==> src/rtl/frame_buf_pkg.sv <==
// Shared frame-buffer definitions: state encoding common to the writer and reader,
// default frame geometry and pixel width.
package frame_buf_pkg;

  localparam int FRAME_DEPTH = 76800;
  localparam int PX_W        = 15;

  typedef enum logic [1:0] {
    REQUESTING = 2'd0,
    WAIT_START = 2'd1,
    READING    = 2'd2,
    ENDING     = 2'd3
  } fb_state_t;

endpackage

==> src/rtl/frame_reader_skid_fifo.sv <==
// Two-entry FIFO between the frame memory read port and the pixel stream.
// Flush empties it in one cycle; a push into a full FIFO without a pop is dropped.
module frame_reader_skid_fifo #(
  parameter int W = 16
) (
  input  logic         clk,
  input  logic         reset,
  input  logic         push,
  input  logic         pop,
  input  logic         flush,
  input  logic [W-1:0] push_data,
  output logic [W-1:0] head_data,
  output logic [1:0]   count
);

  logic [W-1:0] mem [2];
  logic         wr_ptr;
  logic         rd_ptr;
  logic         push_ok;
  logic         pop_ok;

  assign pop_ok    = pop && (count != 2'd0);
  assign push_ok   = push && ((count != 2'd2) || pop_ok);
  assign head_data = mem[rd_ptr];

  always_ff @(posedge clk or posedge reset) begin
    if (reset) begin
      mem[0] <= '0;
      mem[1] <= '0;
      wr_ptr <= 1'b0;
      rd_ptr <= 1'b0;
      count  <= 2'd0;
    end else if (flush) begin
      wr_ptr <= 1'b0;
      rd_ptr <= 1'b0;
      count  <= 2'd0;
    end else begin
      if (push_ok) begin
        mem[wr_ptr] <= push_data;
        wr_ptr      <= ~wr_ptr;
      end
      if (pop_ok) begin
        rd_ptr <= ~rd_ptr;
      end
      case ({push_ok, pop_ok})
        2'b10:   count <= count + 2'd1;
        2'b01:   count <= count - 2'd1;
        default: count <= count;
      endcase
    end
  end

endmodule

==> src/rtl/frame_reader_core.sv <==
// Frame reader: requests the shared frame buffer, sweeps addresses 0..DEPTH-1 and
// streams pixels on valid/ready. FRAME_READER_FRAME_CNT_EN adds a completed-frame counter.
module frame_reader_core
  import frame_buf_pkg::*;
#(
  parameter int DEPTH     = FRAME_DEPTH,
  parameter int ADDR_BITS = $clog2(DEPTH),
  parameter int DATA_W    = PX_W
) (
  input  logic                 px_clk_BUFG,
  input  logic                 reset,
  input  logic                 start_read,
  input  logic                 ack_read,
  output logic                 rq_read,
  output logic                 reading,
  output logic                 enable_mem,
  output logic [ADDR_BITS-1:0] read_addr,
  input  logic [DATA_W-1:0]    mem_data,
  output logic [DATA_W-1:0]    out_data,
  output logic                 out_valid,
  input  logic                 out_ready,
  output logic                 out_last,
  output logic                 frame_done,
`ifdef FRAME_READER_FRAME_CNT_EN
  output logic [15:0]          frame_count,
`endif
  output logic [1:0]           fsm_state
);

  localparam logic [ADDR_BITS-1:0] LAST_ADDR = ADDR_BITS'(DEPTH - 1);

  fb_state_t       state, state_nxt;
  logic            done_nxt;
  logic            issue, pop, flush, last_accept;
  logic            issue_done, inflight, inflight_last;
  logic [1:0]      fifo_count;
  logic [DATA_W:0] fifo_head;
  logic [2:0]      outstanding;

  // Handshake: a pixel transfers on a cycle with out_valid && out_ready; out_data and
  // out_last hold steady while out_valid is high and out_ready is low.
  assign out_valid   = (fifo_count != 2'd0);
  assign out_data    = fifo_head[DATA_W-1:0];
  assign out_last    = out_valid && fifo_head[DATA_W];
  assign pop         = out_valid && out_ready;
  assign last_accept = pop && fifo_head[DATA_W];
  assign flush       = (state == READING) && !ack_read;
  assign fsm_state   = state;

  // Credits count the slot freed by this cycle's pop, so a full-rate consumer sees no bubbles.
  always_comb begin
    outstanding = {1'b0, fifo_count} + {2'b00, inflight} - {2'b00, pop};
    issue       = (state == READING) && ack_read && !issue_done && (outstanding < 3'd2);
  end

  assign enable_mem = issue;

  always_comb begin
    state_nxt = state;
    done_nxt  = 1'b0;
    case (state)
      REQUESTING: if (ack_read) state_nxt = WAIT_START;
      WAIT_START: if (start_read) state_nxt = READING;
      READING: begin
        if (!ack_read) begin
          state_nxt = REQUESTING;
        end else if (last_accept) begin
          state_nxt = ENDING;
          done_nxt  = 1'b1;
        end
      end
      ENDING:     if (!ack_read) state_nxt = REQUESTING;
      default:    state_nxt = REQUESTING;
    endcase
  end

  always_ff @(posedge px_clk_BUFG or posedge reset) begin
    if (reset) begin
      state         <= REQUESTING;
      rq_read       <= 1'b0;
      reading       <= 1'b0;
      frame_done    <= 1'b0;
      read_addr     <= '0;
      issue_done    <= 1'b0;
      inflight      <= 1'b0;
      inflight_last <= 1'b0;
    end else begin
      state         <= state_nxt;
      rq_read       <= (state_nxt == REQUESTING);
      reading       <= (state_nxt == READING);
      frame_done    <= done_nxt;
      inflight      <= issue;
      inflight_last <= issue && (read_addr == LAST_ADDR);
      if ((state == WAIT_START) && start_read) begin
        read_addr  <= '0;
        issue_done <= 1'b0;
      end else if (issue) begin
        if (read_addr == LAST_ADDR) issue_done <= 1'b1;
        else                        read_addr  <= read_addr + 1'b1;
      end
    end
  end

`ifdef FRAME_READER_FRAME_CNT_EN
  always_ff @(posedge px_clk_BUFG or posedge reset) begin
    if (reset) frame_count <= 16'd0;
    else if (done_nxt) frame_count <= frame_count + 16'd1;
  end
`endif

  frame_reader_skid_fifo #(
    .W (DATA_W + 1)
  ) u_fifo (
    .clk       (px_clk_BUFG),
    .reset     (reset),
    .push      (inflight),
    .pop       (pop),
    .flush     (flush),
    .push_data ({inflight_last, mem_data}),
    .head_data (fifo_head),
    .count     (fifo_count)
  );

endmodule

==> config.mk <==
export PLATFORM = ihp-sg13g2
export DESIGN_NAME = frame_reader_core
export DESIGN_NICKNAME = d
export VERILOG_FILES = /design/src/rtl/frame_buf_pkg.sv /design/src/rtl/frame_reader_skid_fifo.sv /design/src/rtl/frame_reader_core.sv
export SDC_FILE = /design/constraint.sdc
export NUM_CORES = 1
export LEC_CHECK = 0
export BUFFER_PORTS_ARGS = -buffer_cell sg13g2_buf_2
export CORE_MARGIN = 20
export CORE_UTILIZATION = 60
export CTS_BUF_LIST = sg13g2_buf_4
export CTS_CLUSTER_SIZE = 5
export DETAILED_ROUTE_END_ITERATION = 7
export GPL_TIMING_DRIVEN = 0
export PLACE_DENSITY = 0.91
export SYNTH_ARGS = -nofsm -noshare
export SYNTH_HDL_FRONTEND = slang
export SYNTH_SLANG_ARGS = --single-unit
==> constraint.sdc <==
create_clock -name px_clk_BUFG -period 2.4 [get_ports px_clk_BUFG]
set_input_delay 0.12 -clock px_clk_BUFG [delete_from_list [all_inputs] [get_ports px_clk_BUFG]]
set_output_delay 0.12 -clock px_clk_BUFG [all_outputs]
set_load 0.005 [all_outputs]
==> results of run 1 <==
-- worst paths after layout --
kind,startpoint,end,slack [ns],cells after the start
worst max-delay path,u_fifo.rd_ptr,out_data[8],0.82,6
max in group asynchronous,reset,u_fifo.mem[19],1.68,5
worst max register to register,read_addr[0],read_addr[10],0.86,7
worst min register to register,issue_done,issue_done,0.30,2
worst min-delay path,start_read,read_addr[7],0.03,2
min in group asynchronous,reset,u_fifo.mem[30],0.24,3
-- Yosys cell counts, drive strengths merged (4+ instances only) --
cell type / number
dfrbpq: 61
mux2: 50
a21oi: 18
o21ai: 16
inv: 14
nor2: 14
buf: 9
nand2: 9
nor2b: 9
nand4: 8
and2: 7
nor3: 6
or3: 6
a221oi: 4
nand2b: 4
nor4: 4
-- cells in the final DEF (no fill, tap or decap) --
cell,n
sg13g2_nand2_1,9
sg13g2_xnor2_1,3
sg13g2_nor4_1,3
sg13g2_a221oi_1,4
sg13g2_or4_1,1
sg13g2_dlygate4sd3_1,1
sg13g2_and2_1,7
sg13g2_buf_4,18
sg13g2_nor2_1,14
sg13g2_nor2b_1,9
sg13g2_and4_2,1
sg13g2_nand4_1,8
sg13g2_inv_1,16
sg13g2_nor4_2,1
sg13g2_and4_1,1
sg13g2_dfrbpq_1,61
sg13g2_nand2b_1,4
sg13g2_inv_2,1
sg13g2_and3_1,1
sg13g2_o21ai_1,16
sg13g2_a21o_1,1
sg13g2_nand3b_1,1
sg13g2_buf_2,63
sg13g2_a21oi_1,18
sg13g2_nand3_1,2
sg13g2_mux2_1,50
sg13g2_xor2_1,1
sg13g2_or3_1,6
sg13g2_buf_1,21
sg13g2_nor3_1,6
-- cell type report --
cell class / count / area (µm²) / share of cell area, %
flip-flops and latches: 61 / 2990 / 48.7
multi-input cells: 167 / 2050 / 33.5
repair buffers: 77 / 675 / 11.0
clock buffers: 17 / 247 / 4.02
plain buffers: 9 / 79.8 / 1.30
inverters: 14 / 78.0 / 1.27
clock inverters: 3 / 16.3 / 0.266
-- through the flow --
stage	std cells	hold slack (ns)	power, W	util [%]	cell area, µm²
3_3_place_gp	310	0.263	0.00264	71.2	5740
2_1_floorplan	251	0.176	0.00237	-	5200
5_1_grt	348	0.00138	0.00331	76.2	6140
6_report	348	0.0256	0.00316	76.2	6140
4_1_cts	348	0.0162	0.00319	76.2	6140
3_5_place_dp	327	0.266	0.00269	72.7	5860
-- logic make-up (layout without fill, tap and decap cells) --
family,count (synthesis),count (layout)
flip-flops,61,61
XOR/XNOR,4,4
buffers and inverters,23,120
multiplexers,50,50
AND/OR/NAND/NOR,74,74
AO/OA/AOI/OAI,39,39
-- critical path: stages, from the launching register on --
cell             delay, ns
sg13g2_dfrbpq_1       0.17
sg13g2_buf_1          0.09
sg13g2_buf_1          0.22
sg13g2_buf_1          0.16
sg13g2_buf_1          0.24
sg13g2_mux2_1         0.22
sg13g2_buf_2          0.09
-- power breakdown --
part	internal, W	switching [W]	total [W]
logic	0.000439	0.000294	0.000733
registers	0.00181	0.000127	0.00194
clock network	0.000260	0.000230	0.000491
-- state kept, by name, indices dropped and copies added, names as in the netlist --
| register | cells |
|---|---|
| inflight_last | 1 |
| u_fifo.count | 2 |
| read_addr | 17 |
| u_fifo.wr_ptr | 1 |
| frame_done | 1 |
| rq_read | 1 |
| inflight | 1 |
| issue_done | 1 |
| u_fifo.mem | 32 |
| fsm_state | 2 |
| reading | 1 |
| u_fifo.rd_ptr | 1 |
-- timing repair --
action / 4_1_cts / 5_1_grt
hold buffers: 1 / 0
gates resized for setup: 0 / 0
hold endpoints to repair: 1 / 0
-- metal layers --
| layer | GRT usage, % | vias up | routed length, µm |
|---|---|---|---|
| Metal3 | 11.4 | 34 | 4020 |
| Metal4 | 0 | 0 | 128 |
| Metal2 | 20.4 | 977 | 5170 |
| Metal5 | 0 | - | 0 |
| Metal1 | - | 1139 | - |
==> out/qor.log, run 1 <==
[final_layout] number of nets in the final layout 367
[grt] vias in the first global route 2264
[yosys] yosys synthesis warning count 1
[cts] clk slew on worst S/H paths 0.04 ns
[timing] Slew Limit Fails 0
[power_and_ir_drop] peak supply drop 4180 µV
[yosys] share of the synthesized area in the top cell type 57.5%
[setup_path] Critical Path End Type output port
[grt] combined global-route utilization of all metal layers 7.67%
[yosys] synthesized instance count 251
[drt] routed len/inst 26.8 µm
[yosys] synthesized cell area 5200 µm²
[grt] global-route wire length before repair 14900 µm
[timing] Relative slew margins 87.9%
[yosys] Compound-Gate Fraction of Synth Area 7.29%
[final_layout] count of fill cells added during filler insertion 338
[floorplan] Total Die Area 17700 µm²
[drt] Vias/cell 6.18
[yosys] mean instance size in the synthesized netlist 20.7 µm²
[cts] clock latency at the later pin of the worst-skew pair 0.28 ns
[yosys] register area share after synthesis 57.5%
[floorplan] tap cell count 0
[timing] final worst-path setup slack 0.816 ns
[yosys] biggest area contributors in the synthesized netlist sg13g2_dfrbpq_1 57%, sg13g2_mux2_1 17%, sg13g2_a21oi_1 3.1%
[floorplan] die boundary height 133 µm
[run] count of max-cap constraint violations 0
[drt] initial DRC count 83
[drt] routed wire length 9310 µm
[setup_path] startpoint-to-endpoint class of the critical path flop to output port
[timing] Hold Violations, Final 0
[drt] remaining design rule violation count 0
[drt] routed vias 2150
[yosys] distinct cell type count after synthesis 29
[yosys] net count of the mapped netlist 271
[drt] total iterations of the first detailed-routing run 4
[setup_path] critical path arrival 1.46 ns
[setup_path] crit path launch type flop
[timing] worst-margin pin slew 0.304 ns
[cts] clock tree from TritonCTS done
[grt] pin count of the biggest net entering global routing 17
[cts] setup bufs post-CTS 0
[drt] number of routed nets with antenna violations 0
[timing] number of max-fanout violations in the final report 1
[timing] crit path time final 1.58 ns
[timing] timing-limited maximum frequency 631 MHz
[setup_path] required time of the critical path 2.28 ns
[power_and_ir_drop] Power per Cell Area 515 nW/µm²
[yosys] primary flip-flop cell chosen by synthesis mapping sg13g2_dfrbpq_1
[status] status complete, but fails checks
[grt] antenna violations before repair 0
[place] worst slack at placement 0.876 ns
[floorplan] total number of placement rows 23
[place] gp weighted congestion 0.512
[timing] unrepaired setup endpoints after global routing false
[grt] GRT Residual Overflow 0
[yosys] largest family of logic cells by synthesized area multiplexers
[cts] CTS max path bufs 2
[hold_path] class of the tightest hold or removal check input port to flop
[yosys] multiplexer share of the synthesized area 17.4%
[yosys] library cell with the largest summed area after synthesis sg13g2_dfrbpq_1
[cts] clock root buffer sg13g2_buf_4
[cts] total number of clock tree sinks 61
[final_layout] post-synthesis to final-layout area growth 18.0%
[floorplan] die span in x 133 µm
[final_layout] number of inserted diodes 0
[status] failing checks fanout limit
[yosys] synthesis-stage register bit count 61
[timing] worst-case clock skew 0.00432 ns
[yosys] simple-gate area share of the yosys netlist 13.6%
[place] count of input and output buffers 59
[cts] number of H-tree levels 4
[yosys] area share of xor/xnor cells in the synthesized design 1.12%
[floorplan] Core Area 8050 µm²
[power_and_ir_drop] leak pwr 159 nW
[setup_path] largest driver fanout on the critical path 8
[final_layout] share of layout cells above drive strength 1 24.1%
[floorplan] Top Ports 60
[timing] fin crit share 66.0%
[cts] total CTS buffers 17
[timing] final sum of negative setup slack 0 ns
[timing] Final setup violation count 0
[floorplan] initial standard-cell utilization of the core 64.6%
[place] detailed placer's ending HPWL 7200 µm
(Power assumes the default switching activity.)
==> inputs of run 2 (changes only) <==
--- a/config.mk
+++ b/config.mk
@@ -7,12 +7,12 @@
 export LEC_CHECK = 0
 export BUFFER_PORTS_ARGS = -buffer_cell sg13g2_buf_2
 export CORE_MARGIN = 20
-export CORE_UTILIZATION = 60
+export CORE_UTILIZATION = 51
 export CTS_BUF_LIST = sg13g2_buf_4
 export CTS_CLUSTER_SIZE = 5
 export DETAILED_ROUTE_END_ITERATION = 7
 export GPL_TIMING_DRIVEN = 0
-export PLACE_DENSITY = 0.91
+export PLACE_DENSITY = 0.82
 export SYNTH_ARGS = -nofsm -noshare
 export SYNTH_HDL_FRONTEND = slang
 export SYNTH_SLANG_ARGS = --single-unit
==> constraint.sdc (replaced) <==
create_clock -name px_clk_BUFG -period 1.43 [get_ports px_clk_BUFG]
set_input_delay 0.0715 -clock px_clk_BUFG [delete_from_list [all_inputs] [get_ports px_clk_BUFG]]
set_output_delay 0.0715 -clock px_clk_BUFG [all_outputs]
set_load 0.005 [all_outputs]
==> run 2 against run 1 <==
Compared with the run above:
- the run still ends with fanout limit unresolved
- sequential share of layout area down 3.1 points
- setup slack worse by 0.72 ns
- clock-buffer cell count unchanged
- utilization down 10 points
==> out/qor.log, run 2 (synthesis results as in run 1) <==
[floorplan] initial standard-cell utilization of the core 52.5%
[cts] CTS max path bufs 2
[floorplan] Core Area 9910 µm²
[power_and_ir_drop] power dissipated by switching net loads 0.00112 W
[timing] Final setup violation count 0
[floorplan] tap cell count 0
[setup_path] Critical Path End Type flop
[grt] pin count of the biggest net entering global routing 17
[grt] combined global-route utilization of all metal layers 7.04%
[place] gp weighted congestion 0.509
[status] status complete, but fails checks
[timing] Hold Violations, Final 0
[floorplan] die boundary height 141 µm
[drt] remaining design rule violation count 0
[drt] Vias/cell 6.04
[setup_path] startpoint-to-endpoint class of the critical path flop to flop
[final_layout] count of fill cells added during filler insertion 477
[timing] number of max-fanout violations in the final report 1
[grt] GRT Residual Overflow 0
[power_and_ir_drop] switching power as a share of total power 20.7%
[timing] fin crit share 93.3%
[final_layout] Top reg by flops u_fifo.mem
[power_and_ir_drop] fraction of power consumed by combinational cells 24.3%
[power_and_ir_drop] power after layout 0.00539 W
[setup_path] required time of the critical path 1.58 ns
[final_layout] leading cell types in the layout, fill and taps excluded 69 x sg13g2_buf_2, 58 x sg13g2_dfrbpq_1, 50 x sg13g2_mux2_1
[timing] Relative slew margins 90.2%
[final_layout] leading cell type in the layout, fill and taps excluded sg13g2_buf_2
[place] detailed placer's ending HPWL 7470 µm
[hold_path] class of the tightest hold or removal check input port to flop
[floorplan] Top Ports 60
[grt] antenna violations before repair 0
[grt] vias in the first global route 2377
[final_layout] number of inserted diodes 0
[timing] Slew Limit Fails 0
[cts] clock latency at the later pin of the worst-skew pair 0.27 ns
[setup_path] register-to-register setup slack 0.1 ns
[cts] total number of clock tree sinks 61
[drt] Metal2 routed wirelength after detailed routing 5780 µm
[drt] Metal3 WL 4130 µm
[setup_path] critical path arrival 1.49 ns
[drt] Max Used Layer Metal4
[drt] Metal4 wirelength from detailed routing 205 µm
[drt] total iterations of the first detailed-routing run 4
[power_and_ir_drop] leak pwr 252 nW
[cts] number of H-tree levels 4
[grt] global-route wire length before repair 15600 µm
[drt] initial DRC count 125
[floorplan] total number of placement rows 26
[status] failing checks fanout limit
[drt] routed wire length 10100 µm
[cts] clock root buffer sg13g2_buf_4
[place] count of input and output buffers 59
[final_layout] share of layout cells above drive strength 1 26.5%
[final_layout] largest registers u_fifo.mem x32, read_addr x17
[setup_path] crit path launch type flop
[drt] routed len/inst 26.8 µm
[place] worst slack at placement -0.107 ns
[cts] clock tree from TritonCTS done
[cts] clk slew on worst S/H paths 0.04 ns
[run] count of max-cap constraint violations 0
[timing] final worst-path setup slack 0.0961 ns
[power_and_ir_drop] Power per Cell Area 822 nW/µm²
[final_layout] number of nets in the final layout 397
[power_and_ir_drop] part of the total power dissipated in sequential elements 60.4%
[timing] worst-case clock skew 0.00401 ns
[cts] total CTS buffers 17
[power_and_ir_drop] peak supply drop 14200 µV
[drt] number of routed nets with antenna violations 0
[timing] timing-limited maximum frequency 750 MHz
[power_and_ir_drop] internal power 0.00427 W
[timing] Worst Hold Slack 0.0898 ns
[power_and_ir_drop] share of power burned in the clock network 15.3%
[floorplan] die span in x 141 µm
[timing] worst-margin pin slew 0.245 ns
[final_layout] post-synthesis to final-layout area growth 26.2%
[final_layout] flip-flop count of the largest register, all copies and words added 32
[drt] routed vias 2282
[timing] crit path time final 1.33 ns
[setup_path] largest driver fanout on the critical path 8
[floorplan] Total Die Area 19900 µm²
==> run 2: cell types whose count changed in the layout (fill, tap and decap cells not counted), sizes merged <==
cell | previous run | this run
buf | 102 | 116
dlygate4sd3 | 1 | 17
==> run 2: layer usage <==
layer	vias to the layer above	track usage, %
Metal2	1044	18.8
Metal4	0	0
Metal1	1198	-
Metal3	40	10.5
Metal5	-	0
==> run 2: per-stage QoR <==
step | utilization, % | instances | cell area (µm²) | setup TNS (ns)
after floorplan | - | 251 | 5200 | 0
after global placement | 57.9 | 310 | 5740 | -19.47
after detailed placement | 59.3 | 329 | 5870 | -1.29
after CTS | 65.0 | 369 | 6440 | 0
after global routing | 66.2 | 378 | 6560 | -0.0295
final | 66.2 | 378 | 6560 | 0
==> run 2: power groups by stage <==
stage          Sequential, W  Combinational, W  Clock [W]
2_1_floorplan        0.00321          0.000769          0
3_3_place_gp         0.00325           0.00118          0
3_5_place_dp         0.00327           0.00125          0
4_1_cts              0.00325           0.00130   0.000840
5_1_grt              0.00330           0.00142   0.000907
6_report             0.00326           0.00131   0.000827
==> run 2: final timing paths <==
path / startpoint / end / cells past startpoint
worst max-delay path: fsm_state[1] / u_fifo.mem[21] / 8
worst min-delay path: out_ready / frame_done / 3
worst max register to register: fsm_state[1] / u_fifo.mem[21] / 8
worst min register to register: issue_done / issue_done / 2
max in group asynchronous: reset / u_fifo.mem[24] / 5
min in group asynchronous: reset / u_fifo.mem[2] / 4
==> run 2: area by class of cell <==
type	count	area, µm²	share of cell area [%]
sequential	61	2990	45.6
buffer	9	81.6	1.24
timing repair buffer	107	1070	16.3
clock inverter	3	16.3	0.249
inverter	14	78.0	1.19
multi-input combinational	167	2080	31.6
clock buffer	17	247	3.76
==> run 2: timing repair <==
action / CTS / global route
endpoints found under the hold margin: 25 / 2
endpoints found under the setup margin: 32 / 41
pin swaps: 1 / 5
gates resized for setup: 5 / 9
setup buffers: 4 / 8
hold buffers: 16 / 1
==> run 2: critical path, stage by stage, from the launching register on <==
cell             delay [ns]
sg13g2_dfrbpq_1        0.23
sg13g2_nor2b_2         0.16
sg13g2_and2_1          0.15
sg13g2_nor2_1          0.07
sg13g2_nand2b_1        0.05
sg13g2_buf_2           0.13
sg13g2_buf_2           0.12
sg13g2_buf_4           0.13
sg13g2_mux2_1          0.17
==> inputs of run 3 (changes only) <==
--- a/config.mk
+++ b/config.mk
@@ -5,6 +5,7 @@
 export SDC_FILE = /design/constraint.sdc
 export NUM_CORES = 1
 export LEC_CHECK = 0
+export ABC_AREA = 1
 export BUFFER_PORTS_ARGS = -buffer_cell sg13g2_buf_2
 export CORE_MARGIN = 20
 export CORE_UTILIZATION = 51
==> run 3 against run 2 <==
Compared with the run above:
- the run still ends with fanout limit unresolved
- setup slack worse by 0.031 ns
- critical path depth is 4 higher
- clock power is 0.7% higher
- sequential share of layout area up 0.71 points
- power rose by 5.6%
- flip-flop and latch count unchanged
- highest routed layer is now Metal5
- critical endpoint is now read_addr[8]
- clock skew is 0.0010 ns higher
- synthesized area shrank 0.98%
- sequential power rose by 2%
- non-clock buffer count down 1
- worst hold slack worse by 0.080 ns
- wire length increased by 1.6%
==> out/qor.log, run 3 <==
[cts] number of H-tree levels 4
[floorplan] die span in x 140 µm
[final_layout] share of layout cells above drive strength 1 25.0%
[setup_path] crit path launch type flop
[cts] total CTS buffers 17
[cts] clk slew on worst S/H paths 0.04 ns
[place] detailed placer's ending HPWL 7590 µm
[final_layout] footprint of the multi-input gates 1850 µm²
[status] status complete, but fails checks
[grt] global-route wire length before repair 15900 µm
[run] count of max-cap constraint violations 0
[timing] fin crit share 95.4%
[yosys] mean instance size in the synthesized netlist 16.6 µm²
[yosys] most used standard cell by instance count after synthesis sg13g2_dfrbpq_1
[power_and_ir_drop] internal power 0.00433 W
[grt] GRT Residual Overflow 0
[drt] number of routed nets with antenna violations 0
[floorplan] Top Ports 60
[timing] worst-margin pin slew 0.243 ns
[yosys] biggest area contributors in the synthesized netlist sg13g2_dfrbpq_1 58%, sg13g2_o21ai_1 7.8%, sg13g2_nand2_1 6.9%
[drt] Metal4 wirelength from detailed routing 268 µm
[final_layout] leading cell types in the layout, fill and taps excluded 67 x sg13g2_buf_2, 55 x sg13g2_dfrbpq_1, 49 x sg13g2_nand2_1
[floorplan] die boundary height 140 µm
[setup_path] startpoint-to-endpoint class of the critical path flop to flop
[yosys] share of the synthesized area in the top cell type 58.0%
[grt] vias in the first global route 2447
[final_layout] count of fill cells added during filler insertion 450
[setup_path] required time of the critical path 1.58 ns
[power_and_ir_drop] Power per Cell Area 880 nW/µm²
[final_layout] leading cell type in the layout, fill and taps excluded sg13g2_buf_2
[final_layout] post-synthesis to final-layout area growth 25.7%
[timing] unrepaired setup endpoints after global routing true
[final_layout] Top reg by flops u_fifo.mem
[hold_path] class of the tightest hold or removal check input port to flop
[final_layout] share of the core filled with cells in the final layout 68.3%
[timing] Final setup violation count 0
[yosys] library cell with the largest summed area after synthesis sg13g2_dfrbpq_1
[yosys] most instantiated cells after synthesis 61 x sg13g2_dfrbpq_1, 49 x sg13g2_nand2_1, 44 x sg13g2_o21ai_1, 40 x sg13g2_inv_1, 22 x sg13g2_nor2_1
[floorplan] Core Area 9480 µm²
[setup_path] critical path arrival 1.51 ns
[floorplan] tap cell count 0
[timing] worst-case clock skew 0.00506 ns
[yosys] primary flip-flop cell chosen by synthesis mapping sg13g2_dfrbpq_1
[final_layout] number of inserted diodes 0
[setup_path] Critical Path End Type flop
[drt] routed vias 2518
[place] count of input and output buffers 59
[yosys] synthesis-stage register bit count 61
[yosys] synthesized instance count 310
[floorplan] Total Die Area 19700 µm²
[drt] total iterations of the first detailed-routing run 4
[power_and_ir_drop] fraction of power consumed by combinational cells 26.7%
[grt] combined global-route utilization of all metal layers 7.27%
[power_and_ir_drop] switching power as a share of total power 23.9%
[yosys] yosys synthesis warning count 1
[drt] Metal2 routed wirelength after detailed routing 5830 µm
[drt] routed wire length 10300 µm
[timing] Hold Violations, Final 0
[cts] total number of clock tree sinks 61
[final_layout] largest registers u_fifo.mem x32, read_addr x17
[power_and_ir_drop] share of power burned in the clock network 14.6%
[timing] number of max-fanout violations in the final report 1
[final_layout] number of nets in the final layout 451
[final_layout] flip-flop count of the largest register, all copies and words added 32
[floorplan] initial standard-cell utilization of the core 54.3%
[cts] clock root buffer sg13g2_buf_4
[cts] CTS max path bufs 2
[cts] clock tree from TritonCTS done
[drt] initial DRC count 150
[yosys] synthesized cell area 5150 µm²
[timing] Worst Hold Slack 0.0101 ns
[power_and_ir_drop] peak supply drop 5900 µV
[place] gp weighted congestion 0.511
[floorplan] total number of placement rows 25
[power_and_ir_drop] part of the total power dissipated in sequential elements 58.7%
[cts] clock latency at the later pin of the worst-skew pair 0.28 ns
[grt] pin count of the biggest net entering global routing 17
[timing] Slew Limit Fails 0
[timing] crit path time final 1.36 ns
[power_and_ir_drop] leak pwr 231 nW
[status] failing checks fanout limit
[drt] routed len/inst 23.8 µm
[timing] timing-limited maximum frequency 733 MHz
[drt] Vias/cell 5.83
[yosys] register area share after synthesis 58.0%
[grt] antenna violations before repair 0
[timing] Relative slew margins 90.3%
[final_layout] sequential standard cell area 3000 µm²
[setup_path] largest driver fanout on the critical path 8
[yosys] net count of the mapped netlist 330
[drt] remaining design rule violation count 0
[yosys] distinct cell type count after synthesis 21
[drt] Metal3 WL 4180 µm
[power_and_ir_drop] power dissipated by switching net loads 0.00136 W
-- run 3: cell count changes after synthesis, sizes merged, moves of 7 or more --
cell   before  now
nand2       9   54
mux2       50   15
o21ai      16   44
inv        14   40
nand3       2   12
nor2       14   24
and2        7    0
nand4       8    1
nor3        6   13
-- run 3: kinds of logic after synthesis --
| group | synth area share [%] |
|---|---|
| and+or+nand+nor | 18.7 |
| AOI/OAI and AO/OA | 11.7 |
| DFF | 58.0 |
| buffers and inverters | 6.20 |
| muxes | 5.29 |
-- run 3: path summary, 6_finish.rpt --
check	from	to	slack (ns)	cells past startpoint
setup / recovery	read_addr[3]	read_addr[8]	0.07	12
hold / removal	mem_data[2]	u_fifo.mem[18]	0.01	3
setup reg to reg	read_addr[3]	read_addr[8]	0.07	12
hold reg to reg	u_fifo.mem[15]	u_fifo.mem[15]	0.29	2
max in group asynchronous	reset	u_fifo.mem[10]	0.89	4
min in group asynchronous	reset	u_fifo.mem[7]	0.23	3
-- run 3: power groups by stage --
| stage | clock network (W) | registers [W] | logic (W) |
|---|---|---|---|
| floorplan | 0 | 0.00330 | 0.000851 |
| detailed placement | 0 | 0.00336 | 0.00143 |
| CTS | 0.000837 | 0.00334 | 0.00148 |
| global placement | 0 | 0.00334 | 0.00134 |
| global route | 0.000906 | 0.00338 | 0.00168 |
| finish | 0.000833 | 0.00334 | 0.00152 |
-- run 3: area by class of cell --
cell class	count	share of cell area (%)
inverters	40	3.39
plain buffers	13	1.60
multi-input cells	196	28.6
clock inverters	3	0.252
flip-flops and latches	61	46.3
repair buffers	102	16.0
clock buffers	17	3.81
-- run 3: critical path: stages (launching register included) --
cell and delay, ns:
sg13g2_dfrbpq_2 0.20, sg13g2_nand2_1 0.07, sg13g2_nor2_2 0.08, sg13g2_nand4_1 0.11, sg13g2_buf_4 0.11, sg13g2_nor3_2 0.14
sg13g2_nand2_2 0.08, sg13g2_nand2_2 0.07, sg13g2_nand2_2 0.07, sg13g2_buf_4 0.10, sg13g2_buf_4 0.09, sg13g2_nand2b_1 0.05
sg13g2_a22oi_1 0.07
-- run 3: routing by layer --
metal	vias up	global-route usage (%)	share of wire [%]
Metal4	2	0	2.6
Metal5	-	0	0.068
Metal3	61	10.4	41
Metal2	1146	19.9	57
Metal1	1309	-	-
-- run 3: repair_timing --
| action | in CTS | in global routing |
|---|---|---|
| setup buffers | 2 | 6 |
| hold buffers | 15 | 0 |
| gates resized for setup | 5 | 19 |
| setup endpoints to repair | 13 | 38 |
| endpoints found under the hold margin | 26 | 0 |
| pin swaps | 1 | 2 |
-- run 3: stage by stage --
stage	cell area, µm²	setup TNS (ns)	setup slack, ns	std cells	total power (W)
after global placement	5680	-20.60	-0.344	369	0.00468
after detailed placement	5830	-0.723	-0.169	389	0.00479
after CTS	6370	-0.00825	-0.00825	426	0.00566
after global routing	6470	-0.0635	-0.0291	432	0.00597
final	6470	0	0.0653	432	0.00570
after floorplan	5150	0	0.0802	310	0.00416
